## src/rtl/mul_iter.sv

```systemverilog
// mul_iter: iterative 64x64 -> 128-bit multiplier with optional signed operands.
// One radix-2 shift-add step per BUSY cycle: the operand magnitudes multiply
// unsigned, and the sign is applied once, when the product is complete.
// Optional feature macro: MUL_EARLY_OUT_EN. When it is defined, the block
// finishes as soon as the remaining multiplier bits are all zero.
//
// Handshake: a request transfers on a rising edge with in_valid=1 and
// in_ready=1 (IDLE only). A result transfers on a rising edge with
// out_valid=1 and out_ready=1 (DONE only). flush=1 or reset kills either
// transfer and any operation in flight.
module mul_iter (
    input  logic        clock,
    input  logic        reset,
    input  logic        flush,
    input  logic        in_valid,
    output logic        in_ready,
    input  logic [63:0] src_a,
    input  logic [63:0] src_b,
    input  logic        a_signed,
    input  logic        b_signed,
    output logic        out_valid,
    input  logic        out_ready,
    output logic [63:0] result_hi,
    output logic [63:0] result_lo
);

    typedef enum logic [1:0] {
        ST_IDLE = 2'd0,
        ST_BUSY = 2'd1,
        ST_DONE = 2'd2
    } state_t;

    state_t        state_q, state_d;
    logic [5:0]    cnt_q, cnt_d;
    logic [127:0]  acc_q, acc_d;
    logic [63:0]   mcand_q, mcand_d;
    logic [63:0]   mplier_q, mplier_d;
    logic          neg_q, neg_d;

    logic [63:0]   addend;
    logic [64:0]   sum;
    logic [127:0]  step_acc;
    logic [127:0]  aligned;
    logic [127:0]  final_acc;
    logic          last_step;

    // Magnitude of a 64-bit operand; the most negative value maps to 2^63 unsigned.
    function automatic logic [63:0] magnitude(input logic [63:0] x, input logic is_signed);
        magnitude = (is_signed && x[63]) ? (~x + 64'd1) : x;
    endfunction

    // 64-bit carry-lookahead adder: 4-bit lookahead groups whose group
    // generate/propagate terms produce each group's carry-out directly.
    function automatic logic [64:0] cla_add(input logic [63:0] a, input logic [63:0] b);
        logic [63:0] g;
        logic [63:0] p;
        logic [64:0] c;
        logic [15:0] gg;
        logic [15:0] gp;
        g = a & b;
        p = a ^ b;
        c = '0;
        for (int k = 0; k < 16; k++) begin
            gg[k] = g[4*k+3]
                  | (p[4*k+3] & g[4*k+2])
                  | (p[4*k+3] & p[4*k+2] & g[4*k+1])
                  | (p[4*k+3] & p[4*k+2] & p[4*k+1] & g[4*k]);
            gp[k] = &p[4*k +: 4];
        end
        for (int k = 0; k < 16; k++) begin
            c[4*k+1] = g[4*k] | (p[4*k] & c[4*k]);
            c[4*k+2] = g[4*k+1] | (p[4*k+1] & g[4*k])
                     | (p[4*k+1] & p[4*k] & c[4*k]);
            c[4*k+3] = g[4*k+2] | (p[4*k+2] & g[4*k+1])
                     | (p[4*k+2] & p[4*k+1] & g[4*k])
                     | (p[4*k+2] & p[4*k+1] & p[4*k] & c[4*k]);
            c[4*k+4] = gg[k] | (gp[k] & c[4*k]);
        end
        cla_add = {c[64], p ^ c[63:0]};
    endfunction

    // One shift-add step: add the multiplicand into the upper half when the
    // current multiplier bit is set, then shift the 129-bit result right by one.
    always_comb begin
        addend    = mplier_q[0] ? mcand_q : 64'd0;
        sum       = cla_add(acc_q[127:64], addend);
        step_acc  = {sum, acc_q[63:1]};
        last_step = (cnt_q == 6'd63);
`ifdef MUL_EARLY_OUT_EN
        // Remaining steps would only shift; apply those 63-cnt shifts at once.
        if (mplier_q[63:1] == 63'd0) begin
            last_step = 1'b1;
        end
        aligned = step_acc >> (~cnt_q);
`else
        aligned = step_acc;
`endif
        final_acc = neg_q ? (~aligned + 128'd1) : aligned;
    end

    // Next-state and datapath register updates; flush overrides everything.
    always_comb begin
        state_d  = state_q;
        cnt_d    = cnt_q;
        acc_d    = acc_q;
        mcand_d  = mcand_q;
        mplier_d = mplier_q;
        neg_d    = neg_q;
        unique case (state_q)
            ST_IDLE: begin
                if (in_valid) begin
                    state_d  = ST_BUSY;
                    cnt_d    = 6'd0;
                    acc_d    = 128'd0;
                    mcand_d  = magnitude(src_a, a_signed);
                    mplier_d = magnitude(src_b, b_signed);
                    neg_d    = (a_signed & src_a[63]) ^ (b_signed & src_b[63]);
                end
            end
            ST_BUSY: begin
                cnt_d    = cnt_q + 6'd1;
                mplier_d = {1'b0, mplier_q[63:1]};
                if (last_step) begin
                    acc_d   = final_acc;
                    state_d = ST_DONE;
                end else begin
                    acc_d = step_acc;
                end
            end
            ST_DONE: begin
                if (out_ready) begin
                    state_d  = ST_IDLE;
                    cnt_d    = 6'd0;
                    acc_d    = 128'd0;
                    mcand_d  = 64'd0;
                    mplier_d = 64'd0;
                    neg_d    = 1'b0;
                end
            end
            default: begin
                state_d = ST_IDLE;
            end
        endcase
        if (flush) begin
            state_d  = ST_IDLE;
            cnt_d    = 6'd0;
            acc_d    = 128'd0;
            mcand_d  = 64'd0;
            mplier_d = 64'd0;
            neg_d    = 1'b0;
        end
    end

    // State and datapath registers, cleared asynchronously by reset.
    always_ff @(posedge clock or posedge reset) begin
        if (reset) begin
            state_q  <= ST_IDLE;
            cnt_q    <= 6'd0;
            acc_q    <= 128'd0;
            mcand_q  <= 64'd0;
            mplier_q <= 64'd0;
            neg_q    <= 1'b0;
        end else begin
            state_q  <= state_d;
            cnt_q    <= cnt_d;
            acc_q    <= acc_d;
            mcand_q  <= mcand_d;
            mplier_q <= mplier_d;
            neg_q    <= neg_d;
        end
    end

    // Handshake flags and zero-gated result outputs.
    always_comb begin
        in_ready  = (state_q == ST_IDLE);
        out_valid = (state_q == ST_DONE);
        result_hi = out_valid ? acc_q[127:64] : 64'd0;
        result_lo = out_valid ? acc_q[63:0]   : 64'd0;
    end

endmodule

```

## config.mk

```make
export PLATFORM = asap7
export DESIGN_NAME = mul_iter
export DESIGN_NICKNAME = d
export VERILOG_FILES = /design/src/rtl/mul_iter.sv
export SDC_FILE = /design/constraint.sdc
export NUM_CORES = 1
export LEC_CHECK = 0
export BUFFER_PORTS_ARGS = -buffer_cell BUFx4_ASAP7_75t_R
export CORE_MARGIN = 2
export CORE_UTILIZATION = 40
export CORNER = BC
export CTS_BUF_LIST = BUFx8_ASAP7_75t_R BUFx16f_ASAP7_75t_R
export CTS_CLUSTER_SIZE = 40
export DETAILED_ROUTE_END_ITERATION = 8
export MAX_ROUTING_LAYER = M5
export PLACE_DENSITY = 0.6
export SYNTH_ARGS = -nofsm -noshare
export SYNTH_HDL_FRONTEND = slang
export SYNTH_SLANG_ARGS = --single-unit
```

## constraint.sdc

```tcl
# times in ps, capacitances in fF
create_clock -name clock -period 1010 [get_ports clock]
set_clock_uncertainty 20 [all_clocks]
set_input_delay 50.5 -clock clock [delete_from_list [all_inputs] [get_ports clock]]
set_output_delay 50.5 -clock clock [all_outputs]
set_load 1 [all_outputs]
```

## asap7_excerpts/config.mk

```make
# Excerpt of asap7/config.mk
# A value set with ?= is a default, which the design's own settings replace.
export DONT_USE_CELLS          = *x1p*_ASAP7* *xp*_ASAP7*
export DONT_USE_CELLS          += SDF* ICG*
export IO_PLACER_H             ?= M4
export IO_PLACER_V             ?= M5
export PLACE_DENSITY ?= 0.60
export MIN_ROUTING_LAYER       ?= M2
export MIN_CLK_ROUTING_LAYER   ?= M4
export MAX_ROUTING_LAYER       ?= M7
```

## asap7_excerpts/tech.lef

```lef
# Excerpt of asap7/lef/asap7_tech_1x_201209.lef
LAYER M1
  TYPE ROUTING ;
  DIRECTION VERTICAL ;
  PITCH 0.036 ;
  WIDTH 0.018 ;
END M1
LAYER M2
  TYPE ROUTING ;
  DIRECTION HORIZONTAL ;
  WIDTH 0.018 ;
  PITCH 0.045 0.036 ;
END M2
LAYER M3
  TYPE ROUTING ;
  DIRECTION VERTICAL ;
  PITCH 0.036 ;
  WIDTH 0.018 ;
END M3
LAYER M4
  TYPE ROUTING ;
  DIRECTION HORIZONTAL ;
  PITCH 0.048 ;
  WIDTH 0.024 ;
END M4
LAYER M5
  TYPE ROUTING ;
  DIRECTION VERTICAL ;
  PITCH 0.048 ;
  WIDTH 0.024 ;
END M5
LAYER M6
  TYPE ROUTING ;
  DIRECTION HORIZONTAL ;
  PITCH 0.064 ;
  WIDTH 0.032 ;
END M6
LAYER M7
  TYPE ROUTING ;
  DIRECTION VERTICAL ;
  PITCH 0.064 ;
  WIDTH 0.032 ;
  TYPE ROUTING ;
  DIRECTION VERTICAL ;
END M7
# Excerpt of asap7/lef/asap7sc7p5t_28_R_1x_220121a.lef
SITE asap7sc7p5t
  CLASS CORE ;
  SIZE 0.054 BY 0.270 ;
END asap7sc7p5t
```

## asap7_excerpts/setRC.tcl

```tcl
# Excerpt of asap7/setRC.tcl
# kohm/um and fF/um, for estimates until the routed wires are extracted.
set_layer_rc -layer M2 -resistance 4.62311E-02 -capacitance 1.84542E-01
set_layer_rc -layer M3 -resistance 3.63251E-02 -capacitance 1.53955E-01
set_layer_rc -layer M4 -resistance 2.03083E-02 -capacitance 1.89434E-01
set_layer_rc -layer M5 -resistance 1.93005E-02 -capacitance 1.71593E-01
set_layer_rc -layer M6 -resistance 1.18619E-02 -capacitance 1.76146E-01
set_layer_rc -layer M7 -resistance 1.25311E-02 -capacitance 1.47030E-01
set_wire_rc -signal -resistance 3.23151E-02 -capacitance 1.73323E-01
set_wire_rc -clock -resistance 5.13971E-02 -capacitance 1.44549E-01
```

## asap7_excerpts/cells.lib

```liberty
/* Parts of the Liberty data used for synthesis and timing (excerpt, values as in the source).
   Cells: for some kinds of gate, the type with the most total area after synthesis (run 1). Some
   cells of the worst setup path after synthesis (run 1) are included. Some of that path's arcs have
   their delay table, with only the index points near the path's slews and loads. Of an arc's
   conditions, only those that set its delay on the path are kept. Units and nominal conditions, the
   same in each file, are given once. Everything else is left out. */
/* asap7/lib/NLDM/asap7sc7p5t_AO_RVT_FF_nldm_211120.lib.gz */
library (asap7sc7p5t_AO_RVT_FF_nldm_211120) {
  delay_model : table_lookup;
  capacitive_load_unit (1,ff);
  leakage_power_unit : "1pW";
  time_unit : "1ps";
  voltage_unit : "1V";
  input_threshold_pct_fall : 50;
  input_threshold_pct_rise : 50;
  nom_temperature : 0;
  nom_voltage : 0.77;
  output_threshold_pct_fall : 50;
  output_threshold_pct_rise : 50;
  slew_lower_threshold_pct_fall : 10;
  slew_lower_threshold_pct_rise : 10;
  slew_upper_threshold_pct_fall : 90;
  slew_upper_threshold_pct_rise : 90;
  operating_conditions (PVT_0P77V_0C) {
    process : 1;
    temperature : 0;
    voltage : 0.77;
  }
  lu_table_template (delay_template_7x7_x1) {
    variable_1 : input_net_transition;
    variable_2 : total_output_net_capacitance;
  }
  cell (AOI21x1_ASAP7_75t_R) {
    area : 0.11664;
    pin (Y) {
      direction : output;
      function : "(!A1 * !B) + (!A2 * !B)";
      max_capacitance : 23.04;
      timing () {
        related_pin : "A2";
        timing_sense : negative_unate;
        timing_type : combinational;
        cell_rise (delay_template_7x7_x1) {
          index_1 ("5, 10, 20");
          index_2 ("0.36, 0.72, 1.44");
          values ( \
            "6.61904, 7.57595, 9.43794", \
            "7.76555, 8.77546, 10.6628", \
            "9.39493, 10.5845, 12.7651" \
          );
        }
      }
    }
    pin (A1) {
      direction : input;
      capacitance : 1.23979;
      rise_capacitance : 1.22328;
      fall_capacitance : 1.23979;
    }
    pin (A2) {
      direction : input;
      capacitance : 1.08977;
      rise_capacitance : 1.08884;
      fall_capacitance : 1.08977;
    }
    pin (B) {
      direction : input;
      capacitance : 1.24162;
      rise_capacitance : 1.24162;
      fall_capacitance : 1.23913;
    }
  }
}
/* asap7/lib/NLDM/asap7sc7p5t_INVBUF_RVT_FF_nldm_220122.lib.gz */
library (asap7sc7p5t_INVBUF_RVT_FF_nldm_211120) {
  lu_table_template (delay_template_7x7_x1) {
    variable_1 : input_net_transition;
    variable_2 : total_output_net_capacitance;
  }
  cell (BUFx2_ASAP7_75t_R) {
    area : 0.0729;
    leakage_power () {
      value : 86.9786;
    }
    pin (Y) {
      direction : output;
      function : "A";
      max_capacitance : 92.16;
      timing () {
        related_pin : "A";
        timing_sense : positive_unate;
        timing_type : combinational;
        cell_rise (delay_template_7x7_x1) {
          index_1 ("5, 10, 20, 40, 80");
          index_2 ("5.76, 11.52, 23.04");
          values ( \
            "19.2469, 27.0069, 42.2618", \
            "20.7855, 28.5441, 43.7948", \
            "23.4934, 31.2509, 46.5124", \
            "27.2907, 35.1222, 50.3904", \
            "32.3042, 40.0777, 55.4388" \
          );
        }
      }
    }
    pin (A) {
      direction : input;
      capacitance : 0.577042;
      rise_capacitance : 0.577042;
      fall_capacitance : 0.576706;
    }
  }
}
/* asap7/lib/NLDM/asap7sc7p5t_OA_RVT_FF_nldm_211120.lib.gz */
library (asap7sc7p5t_OA_RVT_FF_nldm_211120) {
  lu_table_template (delay_template_7x7_x1) {
    variable_1 : input_net_transition;
    variable_2 : total_output_net_capacitance;
  }
  cell (OA31x2_ASAP7_75t_R) {
    area : 0.2187;
    pin (Y) {
      direction : output;
      function : "(A1 * B1) + (A2 * B1) + (A3 * B1)";
      max_capacitance : 92.16;
      timing () {
        related_pin : "A3";
        timing_sense : positive_unate;
        timing_type : combinational;
        cell_fall (delay_template_7x7_x1) {
          index_1 ("5, 10, 20");
          index_2 ("1.44, 2.88, 5.76");
          values ( \
            "16.5854, 19.1138, 23.292", \
            "17.837, 20.3607, 24.5489", \
            "20.5818, 23.0957, 27.2529" \
          );
        }
      }
    }
    pin (A1) {
      direction : input;
      capacitance : 0.976859;
      rise_capacitance : 0.958731;
      fall_capacitance : 0.976859;
    }
    pin (A2) {
      direction : input;
      capacitance : 0.981166;
      rise_capacitance : 0.965254;
      fall_capacitance : 0.981166;
    }
    pin (A3) {
      direction : input;
      capacitance : 1.15869;
      rise_capacitance : 1.15869;
      fall_capacitance : 1.1571;
    }
    pin (B1) {
      direction : input;
      capacitance : 0.556164;
      rise_capacitance : 0.556164;
      fall_capacitance : 0.54864;
    }
  }
  cell (OAI22x1_ASAP7_75t_R) {
    area : 0.1458;
    leakage_power () {
      value : 120.078;
    }
    pin (Y) {
      direction : output;
      function : "(!A1 * !A2) + (!B1 * !B2)";
      max_capacitance : 46.08;
    }
    pin (A1) {
      direction : input;
      capacitance : 1.19764;
      rise_capacitance : 1.18129;
      fall_capacitance : 1.19764;
    }
    pin (A2) {
      direction : input;
      capacitance : 1.33519;
      rise_capacitance : 1.33519;
      fall_capacitance : 1.33423;
    }
    pin (B1) {
      direction : input;
      capacitance : 1.10439;
      rise_capacitance : 1.10301;
      fall_capacitance : 1.10439;
    }
    pin (B2) {
      direction : input;
      capacitance : 1.24926;
      rise_capacitance : 1.24926;
      fall_capacitance : 1.23281;
    }
  }
}
/* asap7/lib/NLDM/asap7sc7p5t_SIMPLE_RVT_FF_nldm_211120.lib.gz */
library (asap7sc7p5t_SIMPLE_RVT_FF_nldm_250407) {
  lu_table_template (delay_template_7x7) {
    variable_1 : input_net_transition;
    variable_2 : total_output_net_capacitance;
  }
  cell (MAJx2_ASAP7_75t_R) {
    area : 0.13122;
    pin (Y) {
      direction : output;
      function : "(A * B) + (A * C) + (B * C)";
      max_capacitance : 92.16;
      timing () {
        related_pin : "C";
        timing_sense : positive_unate;
        timing_type : combinational;
        when : "(!A * B)";
        cell_fall (delay_template_7x7) {
          index_1 ("5, 10, 20");
          index_2 ("1.44, 2.88");
          values ( \
            "19.4787, 22.0238", \
            "20.8327, 23.3755", \
            "23.2751, 25.8125" \
          );
        }
      }
    }
    pin (A) {
      direction : input;
      capacitance : 0.660089;
      rise_capacitance : 0.660089;
      fall_capacitance : 0.659783;
    }
    pin (B) {
      direction : input;
      capacitance : 1.2507;
      rise_capacitance : 1.23965;
      fall_capacitance : 1.2507;
    }
    pin (C) {
      direction : input;
      capacitance : 1.07706;
      rise_capacitance : 1.07451;
      fall_capacitance : 1.07706;
    }
  }
  cell (NOR2x1_ASAP7_75t_R) {
    area : 0.08748;
    pin (Y) {
      direction : output;
      function : "(!A * !B)";
      max_capacitance : 46.08;
      timing () {
        related_pin : "B";
        timing_sense : negative_unate;
        timing_type : combinational;
        cell_rise (delay_template_7x7) {
          index_1 ("10, 20");
          index_2 ("1.44, 2.88");
          values ( \
            "9.4301, 13.2457", \
            "11.9025, 16.3684" \
          );
        }
      }
    }
    pin (A) {
      direction : input;
      capacitance : 1.08944;
      rise_capacitance : 1.05275;
      fall_capacitance : 1.08944;
    }
    pin (B) {
      direction : input;
      capacitance : 1.10419;
      rise_capacitance : 1.10419;
      fall_capacitance : 1.10223;
    }
  }
  cell (OR3x1_ASAP7_75t_R) {
    area : 0.08748;
    cell_leakage_power : 72.8067;
    leakage_power () {
      value : 72.8067;
    }
    pin (Y) {
      direction : output;
      function : "(A) + (B) + (C)";
      max_capacitance : 46.08;
    }
    pin (A) {
      direction : input;
      capacitance : 0.653695;
      rise_capacitance : 0.653695;
      fall_capacitance : 0.652467;
    }
    pin (B) {
      direction : input;
      capacitance : 0.613187;
      rise_capacitance : 0.60146;
      fall_capacitance : 0.613187;
    }
    pin (C) {
      direction : input;
      capacitance : 0.646268;
      rise_capacitance : 0.633163;
      fall_capacitance : 0.646268;
    }
  }
  cell (XNOR2x2_ASAP7_75t_R) {
    area : 0.16038;
    cell_leakage_power : 154.365;
    leakage_power () {
      value : 154.365;
    }
    pin (Y) {
      direction : output;
      function : "(A * B) + (!A * !B)";
      max_capacitance : 92.16;
    }
    pin (A) {
      direction : input;
      capacitance : 1.08224;
      rise_capacitance : 1.07583;
      fall_capacitance : 1.08224;
    }
    pin (B) {
      direction : input;
      capacitance : 1.01434;
      rise_capacitance : 1.01434;
      fall_capacitance : 0.918217;
    }
  }
}
/* asap7/lib/NLDM/asap7sc7p5t_SEQ_RVT_FF_nldm_220123.lib */
library (asap7sc7p5t_SEQ_RVT_FF_nldm_220123) {
  lu_table_template (delay_template_7x7) {
    variable_1 : input_net_transition;
    variable_2 : total_output_net_capacitance;
  }
  cell (DFFASRHQNx1_ASAP7_75t_R) {
    area : 0.37908;
    leakage_power () {
      value : 190.671;
    }
    pin (QN) {
      direction : output;
      function : "IQN";
      max_capacitance : 46.08;
      timing () {
        related_pin : "CLK";
        timing_sense : non_unate;
        timing_type : rising_edge;
        cell_rise (delay_template_7x7) {
          index_1 ("5, 10");
          index_2 ("0.72, 1.44");
          values ( \
            "36.9439, 40.4758", \
            "38.459, 42.001" \
          );
        }
      }
    }
    pin (CLK) {
      direction : input;
      capacitance : 0.503152;
      rise_capacitance : 0.503152;
      fall_capacitance : 0.502958;
    }
    pin (D) {
      direction : input;
      capacitance : 0.623429;
      rise_capacitance : 0.623429;
      fall_capacitance : 0.620511;
    }
    pin (RESETN) {
      direction : input;
      capacitance : 0.802909;
      rise_capacitance : 0.802909;
      fall_capacitance : 0.800303;
    }
    pin (SETN) {
      direction : input;
      capacitance : 1.16446;
      rise_capacitance : 1.16211;
      fall_capacitance : 1.16446;
    }
    ff (IQN,IQNN) {
      clear : "!SETN";
      clocked_on : "CLK";
      next_state : "!D";
      preset : "!RESETN";
    }
  }
}
```

# Use of the excerpt's cells after synthesis (run 1)
synth_cell_usage:
  columns: ["lib_cell", "n", "total_area_um2"]
  rows:
  - ["DFFASRHQNx1", 265, 100.456]
  - ["XNOR2x2", 283, 45.388]
  - ["OAI22x1", 155, 22.599]
  - ["BUFx2", 190, 13.851]
  - ["OR3x1", 155, 13.559]
  - ["NOR2x1", 153, 13.384]
  - ["MAJx2", 30, 3.937]
  - ["OA31x2", 9, 1.968]
  - ["AOI21x1", 16, 1.866]
  - ["other types (31)", 1278, 127.240]
  - ["total", 2534, 344.248]

# Slew, load and delay along the worst setup path after synthesis (run 1)
# No wires, ideal clock.
synth_path_start:
  kind: "reg-to-reg"
  launch_clk_at_ps: 0.0
synth_path_arcs:
  columns: ["lib_cell", "arc", "edges", "input_slew_ps", "load_cap_fF", "cell_delay_ps"]
  rows:
  - ["DFFASRHQNx1", "CLK -> QN", "rise -> rise", 0.0, 0.58, 34.7]
  - ["BUFx2", "A -> Y", "rise -> rise", 12.5, 5.94, 21.7]
  - ["BUFx2", "A -> Y", "rise -> rise", 20.6, 8.67, 27.5]
  - ["BUFx2", "A -> Y", "rise -> rise", 28.6, 7.93, 28.1]
  - ["BUFx2", "A -> Y", "rise -> rise", 26.7, 6.79, 26.2]
  - ["BUFx2", "A -> Y", "rise -> rise", 23.3, 8.62, 28.0]
  - ["BUFx2", "A -> Y", "rise -> rise", 28.6, 6.18, 25.7]
  - ["BUFx2", "A -> Y", "rise -> rise", 21.6, 7.41, 26.0]
  - ["BUFx2", "A -> Y", "rise -> rise", 25.0, 6.33, 25.2]
  - ["BUFx2", "A -> Y", "rise -> rise", 21.9, 7.48, 26.2]
  - ["BUFx2", "A -> Y", "rise -> rise", 25.2, 6.99, 26.1]
  - ["BUFx2", "A -> Y", "rise -> rise", 23.9, 6.11, 24.7]
  - ["[17 not listed]", null, null, null, null, null]
  - ["AND2x2", "B -> Y", "rise -> rise", 6.3, 2.24, 16.3]
  - ["FAx1", "B -> CON", "rise -> fall", 10.7, 2.83, 22.5]
  - ["AND2x2", "B -> Y", "fall -> fall", 37.2, 1.08, 22.3]
  - ["MAJx2", "C -> Y", "fall -> fall", 7.4, 1.09, 19.5]
  - ["AOI21x1", "A2 -> Y", "fall -> rise", 8.0, 1.08, 9.2]
  - ["XNOR2x2", "A -> Y", "rise -> fall", 13.3, 3.17, 29.6]
  - ["NOR2x1", "B -> Y", "fall -> rise", 12.9, 2.30, 12.5]
  - ["NAND2x1", "B -> Y", "rise -> fall", 21.2, 0.56, 7.1]
  - ["OR5x1", "E -> Y", "fall -> fall", 9.0, 1.16, 34.1]
  - ["OA31x2", "A3 -> Y", "fall -> fall", 13.8, 1.08, 18.2]
  - ["XOR2x2", "B -> Y", "fall -> fall", 9.0, 1.23, 19.3]
  - ["OAI22x1", "B2 -> Y", "fall -> rise", 8.0, 0.62, 9.7]
synth_path_end:
  t_arrival_ps: 882.9
  required_ps: 974.3
  slack_ps: 91.4

==> results of run 1 <==
[per-stage QoR]
stage	area, um^2	std cells	util	setup WS, ps
after floorplan	356	2798	-	91.4
after global placement	379	3164	0.444	243
after detailed placement	379	3164	0.444	233
after CTS	398	3368	0.466	227
after global routing	399	3372	0.467	193
final	399	3372	0.467	222
[worst min-delay path: cells and delay by family]
family,cells,cell delay [ps]
buffers and inverters,3,66
[registers in the layout, summed over array words and instances, names as in the netlist]
register  flops
cnt_q         6
mcand_q      64
neg_q         1
acc_q       128
state_q       2
mplier_q     64
[final cells by class]
cell class	instances	area [um^2]	area share
repair buffers	465	42.4	0.106
well taps	271	7.90	0.0198
multi-input cells	1917	223	0.559
clock buffers	19	5.37	0.0135
flip-flops and latches	265	100	0.252
inverters	160	7.03	0.0176
tie cells	265	11.6	0.0291
clock inverters	10	0.860	0.00216
[report_power, final]
group          total [W]  internal [W]  leakage (nW)  switching (W)
sequential      0.000340      0.000293          27.4      0.0000476
clock           0.000313      0.000155          5.96       0.000158
combinational   0.000420      0.000203           205       0.000217
total            0.00107      0.000651           239       0.000423
[cell families after synthesis]
group,count (synthesis),synth area share
buf+inv,351,0.0608
flops,265,0.292
compound gates,696,0.250
fa+ha+maj,47,0.0215
simple gates,847,0.224
xor+xnor,327,0.152
other cells,1,0.000127
[final timing paths]
| check | slack (ps) | cells past startpoint | start | endpoint |
|---|---|---|---|---|
| setup / recovery | 222 | 27 | mplier_q[0] | acc_q[126] |
| hold / removal | -0.02 | 3 | reset | mplier_q[47] |
| setup reg to reg | 222 | 27 | mplier_q[0] | acc_q[126] |
| hold reg to reg | 19 | 1 | mplier_q[8] | mplier_q[8] |
| max in group asynchronous | 790 | 4 | reset | mcand_q[33] |
| min in group clock | 3 | 4 | src_a[19] | mcand_q[19] |
[synthesized netlist by cell type]
cell type    count
AOI21x1         16
AO32x1          36
OA22x2          38
XNOR2x1          1
OA211x2         12
AOI22x1          1
AO31x2           3
TIEHIx1          1
AOI211x1         5
OAI22x1        155
AO221x1         20
OA21x2         136
NAND2x1         77
XOR2x2          43
FAx1            17
NOR2x1         153
OA31x2           9
OR4x1           43
OA222x2         24
OAI21x1         45
AO211x2          4
AOI221x1         4
AO22x1          49
AND5x1          10
INVx1          160
BUFx3            1
AND2x2         123
XNOR2x2        283
AND3x1         108
AND4x1          27
DFFASRHQNx1    265
BUFx2          190
OR5x1           18
NAND3x1         10
OR2x2          119
NOR3x1           4
MAJx2           30
OR3x1          155
AO21x1         137
OA33x2           2
[per-layer routing]
layer / global-route usage / wire length (um) / vias to the layer above
M5: 0.0144 / 224 / 0
M2: 0.221 / 3530 / 15500
M3: 0.203 / 4640 / 1582
M6: - / 0 / 0
M4: 0.0238 / 865 / 197
M7: - / 0 / -
M1: - / - / 9772
[timing repair]
| item | in CTS | in global routing |
|---|---|---|
| hold endpoints to repair | 129 | 3 |
| setup buffers | 0 | 0 |
| hold buffers | 175 | 3 |
==> out/metrics.cfg, run 1 <==
[status]
outcome=finished with violations
violations=hold timing

[sta]
totalNegativeSetupSlack_ps=0
setup_viol=0
fin_crit_ps=788
maxSlewViolCount=0
finalCritPeriodShare=0.780
rsz0062_at_grt=no
hold_viol_final=1
maxSlewHeadroom=0.232
fmax_ghz=1.27
hold_ws_ps=-0.0192
tightest_slew_ps=246

[finish]
syn_to_final_growth_pct=15.8
final_cell_mix=XNOR2x2, DFFASRHQNx1, TIEHIx1
n_antenna_cell=0
drive_gt1_frac=0.427
fill_cells=4319
final_common_cell=XNOR2x2
fin_nets=3243

[synthesis]
synthTopCellsByArea=DFFASRHQNx1, XNOR2x2, OAI22x1
ys_types=40
yosys.area.top_type=DFFASRHQNx1
ys_seq_area_frac=0.292
synth_top_area_frac=0.292
syn_inst=2534
synth_seq_cells=265
synth_warnings=1
syn_avg_cell_area_um2=0.136
syn-cell-area_um2=344

[critical_path]
cp.arrival_ps=819
critPathMaxFanout=32
worstPathRequired_ps=1041
endpoint_kind=register
slowest_delay_ps=111
crit_type=reg -> reg
worst-path-buf-inv=2
start_kind=register
worst_path_max_delay_cell=DFFASRHQNx1
cp_top_family=simple AND/OR/NAND/NOR gates

[global_routing]
grt.total_usage=0.125
grt_pass1_wl_um=13900
grt_pass1_vias=24600
grt_overflow=0
grt_max_degree=96

[clock_tree]
cts_resized=0
cts_root_buf=BUFx8
clk_latency_ps=71
clockBufferDepth=3
clk_pin_slew_ps=14
cts_made_buffers=17
cts.sinks=265
cts-htree-levels=1
cts_tree=built

[drt]
finalWirelength_um=9260
drt_iter0_drc=610
antenna_left=0
drc=0
wl_per_cell_um=2.75
detail_route.first_pass.iterations=4
vias_per_cell=8.02
num_vias=27100

[worst_hold_path]
worstHoldPathType=in -> async

[pwr]
powerDensity_mw_per_mm2=2690
ir_worst_vdd_mv=2.11
finalPower_w=0.00107
leakage_nw=239

[floorplanning]
dieArea_mm2=0.00111
fp-row-count=108
start_util=0.403
fp.dieW_um=33.3
ioPinCount=265
core_area_um2=853
die_y_um=33.3

[placement]
dp_hpwl_um=6720
io_buffers=264
gp_congestion=0.639

[flow_run]
maxCapViolations=0

Power figures use the tool's default switching activity.
==> inputs of run 2 (changes only) <==
--- a/config.mk
+++ b/config.mk
@@ -13,7 +13,7 @@
 export CTS_CLUSTER_SIZE = 40
 export DETAILED_ROUTE_END_ITERATION = 8
 export MAX_ROUTING_LAYER = M5
-export PLACE_DENSITY = 0.6
+export PLACE_DENSITY = 0.62
 export SYNTH_ARGS = -nofsm -noshare
 export SYNTH_HDL_FRONTEND = slang
 export SYNTH_SLANG_ARGS = --single-unit
==> constraint.sdc (replaced) <==
# times in ps, capacitances in fF
create_clock -name clock -period 690 [get_ports clock]
set_clock_uncertainty 20 [all_clocks]
set_input_delay 34.5 -clock clock [delete_from_list [all_inputs] [get_ports clock]]
set_output_delay 34.5 -clock clock [all_outputs]
set_load 1 [all_outputs]
==> out/metrics.cfg, run 2 (synthesis gave the netlist of run 1 again) <==
[floorplanning]
ioPinCount=265
core_area_um2=853
start_util=0.403
fp.dieW_um=33.3
fp-row-count=108
die_y_um=33.3
dieArea_mm2=0.00111

[placement]
gp_congestion=0.627
dp_hpwl_um=6740
io_buffers=264
post-place-ws_ps=8.80

[critical_path]
reg2reg_to=acc_q[127]
worst_path_max_delay_cell=DFFASRHQNx1
endpoint_kind=register
cp_top_family=simple AND/OR/NAND/NOR gates
critPathMaxFanout=23
slowest_delay_ps=49
start_kind=register
crit_start=mplier_q[0]
critPathCapture=acc_q[127]
worstPathRequired_ps=719
reg2reg_slack_ps=16
worst-path-buf-inv=3
ff2ff_path_depth=26
crit_type=reg -> reg
worst-path-stages=26
cp.arrival_ps=703
reg2reg_from=mplier_q[0]

[status]
outcome=complete, no violations

[sta]
maxSlewHeadroom=0.166
hold_ws_ps=5.77
finalCritPeriodShare=0.977
rsz0062_at_grt=no
fin_crit_ps=674
fmax_ghz=1.48
worst_slack_ps=16.2
tightest_slew_ps=267
setup_viol=0
maxSlewViolCount=0
hold_viol_final=0

[global_routing]
grt_overflow=0
grt.total_usage=0.128
grt_pass1_wl_um=14200
grt_max_degree=95
grt_pass1_vias=25500

[finish]
multi_input_area_um2=223
drive_gt1_frac=0.463
largest-register=acc_q
syn_to_final_growth_pct=20.3
fill_cells=4317
final_common_cell=BUFx2
largest_register_ffs=128
n_antenna_cell=0
reg_top3=acc_q (128), mcand_q (64), mplier_q (64)
fin_nets=3439
final_cell_mix=BUFx2, XNOR2x2, DFFASRHQNx1, TIEHIx1, BUFx4
area.sequential_um2=100

[drt]
drt_iter0_drc=720
drc=0
vias_per_cell=7.82
wl_per_cell_um=2.64
finalWirelength_um=9430
antenna_left=0
detail_route.first_pass.iterations=4
num_vias=27900

[clock_tree]
clockBufferDepth=3
cts-htree-levels=1
clk_pin_slew_ps=15
cts.sinks=265
cts_root_buf=BUFx8
cts_tree=built
cts_made_buffers=18
clk_latency_ps=70

[pwr]
leakage_nw=249
finalPower_w=0.00166
powerDensity_mw_per_mm2=4000
ir_worst_vdd_mv=2.43

[flow_run]
maxCapViolations=0

[worst_hold_path]
worstHoldPathType=in -> reg

-- run 2: cell count changes in the layout (fill, tap and decap cells not counted), moves of 4 or more --
cell   before  now
BUFx2     178  359
BUFx3      18   29
BUFx8       5   10
INVx5       4    0
-- run 2: worst reg2reg max path, stage delays in order (launching register included) --
cell         delay, ps
DFFASRHQNx1         49
BUFx3               20
BUFx10              19
OR4x1               32
OA21x2              16
OR4x1               30
NAND3x1             18
AO32x1              22
AO21x2              19
AO21x2              27
AOI21x1             12
AND2x2              19
FAx1                28
XOR2x2              33
XNOR2x2             30
NOR2x1              13
AND4x1              24
INVx1                7
AO211x2             16
OA211x2             27
OR3x1               29
OR5x1               44
OR2x2               22
OR5x1               34
OA31x2              19
XOR2x2              20
OAI22x1             10
-- run 2: area by class of cell --
type / instances / share of cell area
inverters: 160 / 0.0170
tie cells: 265 / 0.0280
clock buffers: 26 / 0.0166
repair buffers: 660 / 0.137
clock inverters: 5 / 0.000704
multi-input cells: 1917 / 0.539
flip-flops and latches: 265 / 0.243
well taps: 271 / 0.0191
-- run 2: routing by layer --
metal / track usage / routed length [um] / part of all wire
M4: 0.0243 / 929 / 0.098
M3: 0.210 / 4780 / 0.51
M7: - / 0 / 0
M6: - / 0 / 0
M5: 0.0154 / 236 / 0.025
M2: 0.224 / 3490 / 0.37
-- run 2: repair_timing --
item | 4_1_cts | 5_1_grt
setup endpoints to repair | 0 | 11
endpoints found under the hold margin | 172 | 0
setup buffers | 0 | 2
hold buffers | 359 | 0
gates resized for setup | 0 | 9
-- run 2: power by group --
group / switching (W) / internal [W] / leakage [nW] / total, W
Combinational: 0.000332 / 0.000327 / 215 / 0.000659
Clock: 0.000223 / 0.000279 / 6.90 / 0.000501
Sequential: 0.0000661 / 0.000429 / 27.4 / 0.000495
Total: 0.000621 / 0.00103 / 249 / 0.00166
-- run 2: worst min path at each step --
stage,start,to,cells past startpoint
2_1_floorplan,mcand_q[1],mcand_q[1],1
3_3_place_gp,mplier_q[25],mplier_q[25],1
4_1_cts,src_a[28],mcand_q[28],6
3_5_place_dp,mplier_q[5],mplier_q[5],1
5_1_grt,src_a[28],mcand_q[28],6
6_report,src_a[28],mcand_q[28],6
-- run 2: metrics by stage --
step,utilization,TNS [ps],instance area [um^2],instances
2_1_floorplan,-,-1584,358,2798
3_3_place_gp,0.446,0,380,3176
3_5_place_dp,0.446,0,380,3176
4_1_cts,0.485,0,414,3566
5_1_grt,0.485,0,414,3569
6_report,0.485,0,414,3569
==> inputs of run 3 (changes only) <==
--- a/config.mk
+++ b/config.mk
@@ -12,6 +12,7 @@
 export CTS_BUF_LIST = BUFx8_ASAP7_75t_R BUFx16f_ASAP7_75t_R
 export CTS_CLUSTER_SIZE = 40
 export DETAILED_ROUTE_END_ITERATION = 8
+export GPL_TIMING_DRIVEN = 0
 export MAX_ROUTING_LAYER = M5
 export PLACE_DENSITY = 0.62
 export SYNTH_ARGS = -nofsm -noshare
==> out/metrics.cfg, run 3 (synthesis gave the netlist of run 1 again) <==
[status]
outcome=finished with violations
violations=setup timing

[placement]
place_area_um2=394
io_buffers=263
post-place-ws_ps=-181
gp_congestion=0.656
dp_hpwl_um=7940

[flow_run]
maxCapViolations=0

[drt]
antenna_left=0
dr_wl_m3_um=5280
detail_route.first_pass.iterations=5
finalWirelength_um=10500
num_vias=29500
drt_iter0_drc=711
dr.max_layer_used=M5
wl_m2_um=3790
wl_per_cell_um=2.79
drc=0
route.m4.wl_um=1150
vias_per_cell=7.84

[critical_path]
crit_type=reg -> reg
cp_top_family=simple AND/OR/NAND/NOR gates
critPathMaxFanout=7
worstPathRequired_ps=720
slowest_delay_ps=44
reg2reg_slack_ps=-4
cp.arrival_ps=724
start_kind=register
endpoint_kind=register
worst-path-buf-inv=6
worst_path_max_delay_cell=DFFASRHQNx1

[sta]
fin_crit_ps=694
maxSlewViolCount=0
maxSlewHeadroom=0.616
finalCritPeriodShare=1.01
hold_ws_ps=3.84
setup_viol=1
worst_slack_ps=-3.71
fmax_ghz=1.44
rsz0062_at_grt=yes
hold_viol_final=0
tightest_slew_ps=123

[pwr]
p_sw_frac=0.390
internal_power_w=0.00102
finalPower_w=0.00167
leakage_nw=267
ir_worst_vdd_mv=2.24
p_seq_frac=0.290
powerDensity_mw_per_mm2=3880
power_frac_comb=0.441
p_clk_frac=0.269
p_sw_w=0.000651

[finish]
drive_gt1_frac=0.497
area.sequential_um2=100
final_common_cell=BUFx2
multi_input_area_um2=223
stdcell_area_um2=430
reg_top3=acc_q (128), mcand_q (64), mplier_q (64)
fin_nets=3638
largest_register_ffs=128
n_antenna_cell=0
syn_to_final_growth_pct=24.9
final_cell_mix=BUFx2, XNOR2x2, DFFASRHQNx1, TIEHIx1, BUFx4
fill_cells=4391
largest-register=acc_q

[global_routing]
grt.total_usage=0.142
grt_overflow=0
grt_pass1_wl_um=15400
grt_max_degree=57
grt_pass1_vias=26500

[floorplanning]
fp-row-count=108
die_y_um=33.3
ioPinCount=265
start_util=0.403
dieArea_mm2=0.00111
fp.dieW_um=33.3
core_area_um2=853

[clock_tree]
cts_tree=built
clockBufferDepth=3
cts-htree-levels=1
clk_latency_ps=68
clk_pin_slew_ps=14
cts.sinks=265
cts_made_buffers=17
cts_root_buf=BUFx8

[worst_hold_path]
worstHoldPathType=in -> reg

-- run 3: repair_timing --
action	4_1_cts	5_1_grt
gates cloned	1	1
endpoints found under the setup margin	44	27
pin swaps	42	32
setup buffers	42	21
hold endpoints to repair	209	0
resized for setup	27	9
hold buffers	349	0
-- run 3: worst min-delay path, delay by kind of cell --
family / cells / cell delay (ps)
buffers and inverters: 3 / 43
xor gates and xnor gates: 1 / 17
AOI/OAI and AO/OA: 1 / 6
-- run 3: path summary, 6_finish.rpt --
| check | startpoint | endpoint | cells after the start |
|---|---|---|---|
| setup / recovery | mplier_q[0] | acc_q[127] | 30 |
| hold / removal | src_a[10] | mcand_q[10] | 5 |
| setup reg to reg | mplier_q[0] | acc_q[127] | 30 |
| hold reg to reg | mplier_q[11] | mplier_q[11] | 1 |
| max in group asynchronous | reset | mcand_q[27] | 10 |
| min in group asynchronous | reset | mplier_q[55] | 7 |
-- run 3: cell type report --
cell class              instances  area share
multi-input cells            1917       0.520
tie cells                     265      0.0270
clock buffers                  19      0.0125
plain buffers                 179      0.0315
well taps                     271      0.0184
flip-flops and latches        265       0.234
inverters                     160      0.0165
clock inverters                10     0.00163
repair buffers                681       0.139
-- run 3: routing by layer --
layer	up-vias	global-route usage
M3	1958	0.231
M2	16800	0.249
M5	0	0.0203
M7	-	-
M4	244	0.0267
M6	0	-
M1	10600	-
-- run 3: metrics by stage --
stage                     std cells  TNS [ps]  utilization
after floorplan                2798     -1584            -
after global placement         3332    -17481        0.460
after detailed placement       3337     -4777        0.462
after CTS                      3752      -402        0.503
after global routing           3767     -40.5        0.504
final                          3767     -3.71        0.504
-- run 3: power by group through the flow --
stage / combinational, W / sequential [W] / clock (W)
2_1_floorplan: 0.000526 / 0.000484 / 0
3_3_place_gp: 0.000635 / 0.000495 / 0
3_5_place_dp: 0.000644 / 0.000492 / 0
4_1_cts: 0.000724 / 0.000484 / 0.000453
5_1_grt: 0.000760 / 0.000486 / 0.000470
6_report: 0.000736 / 0.000484 / 0.000449
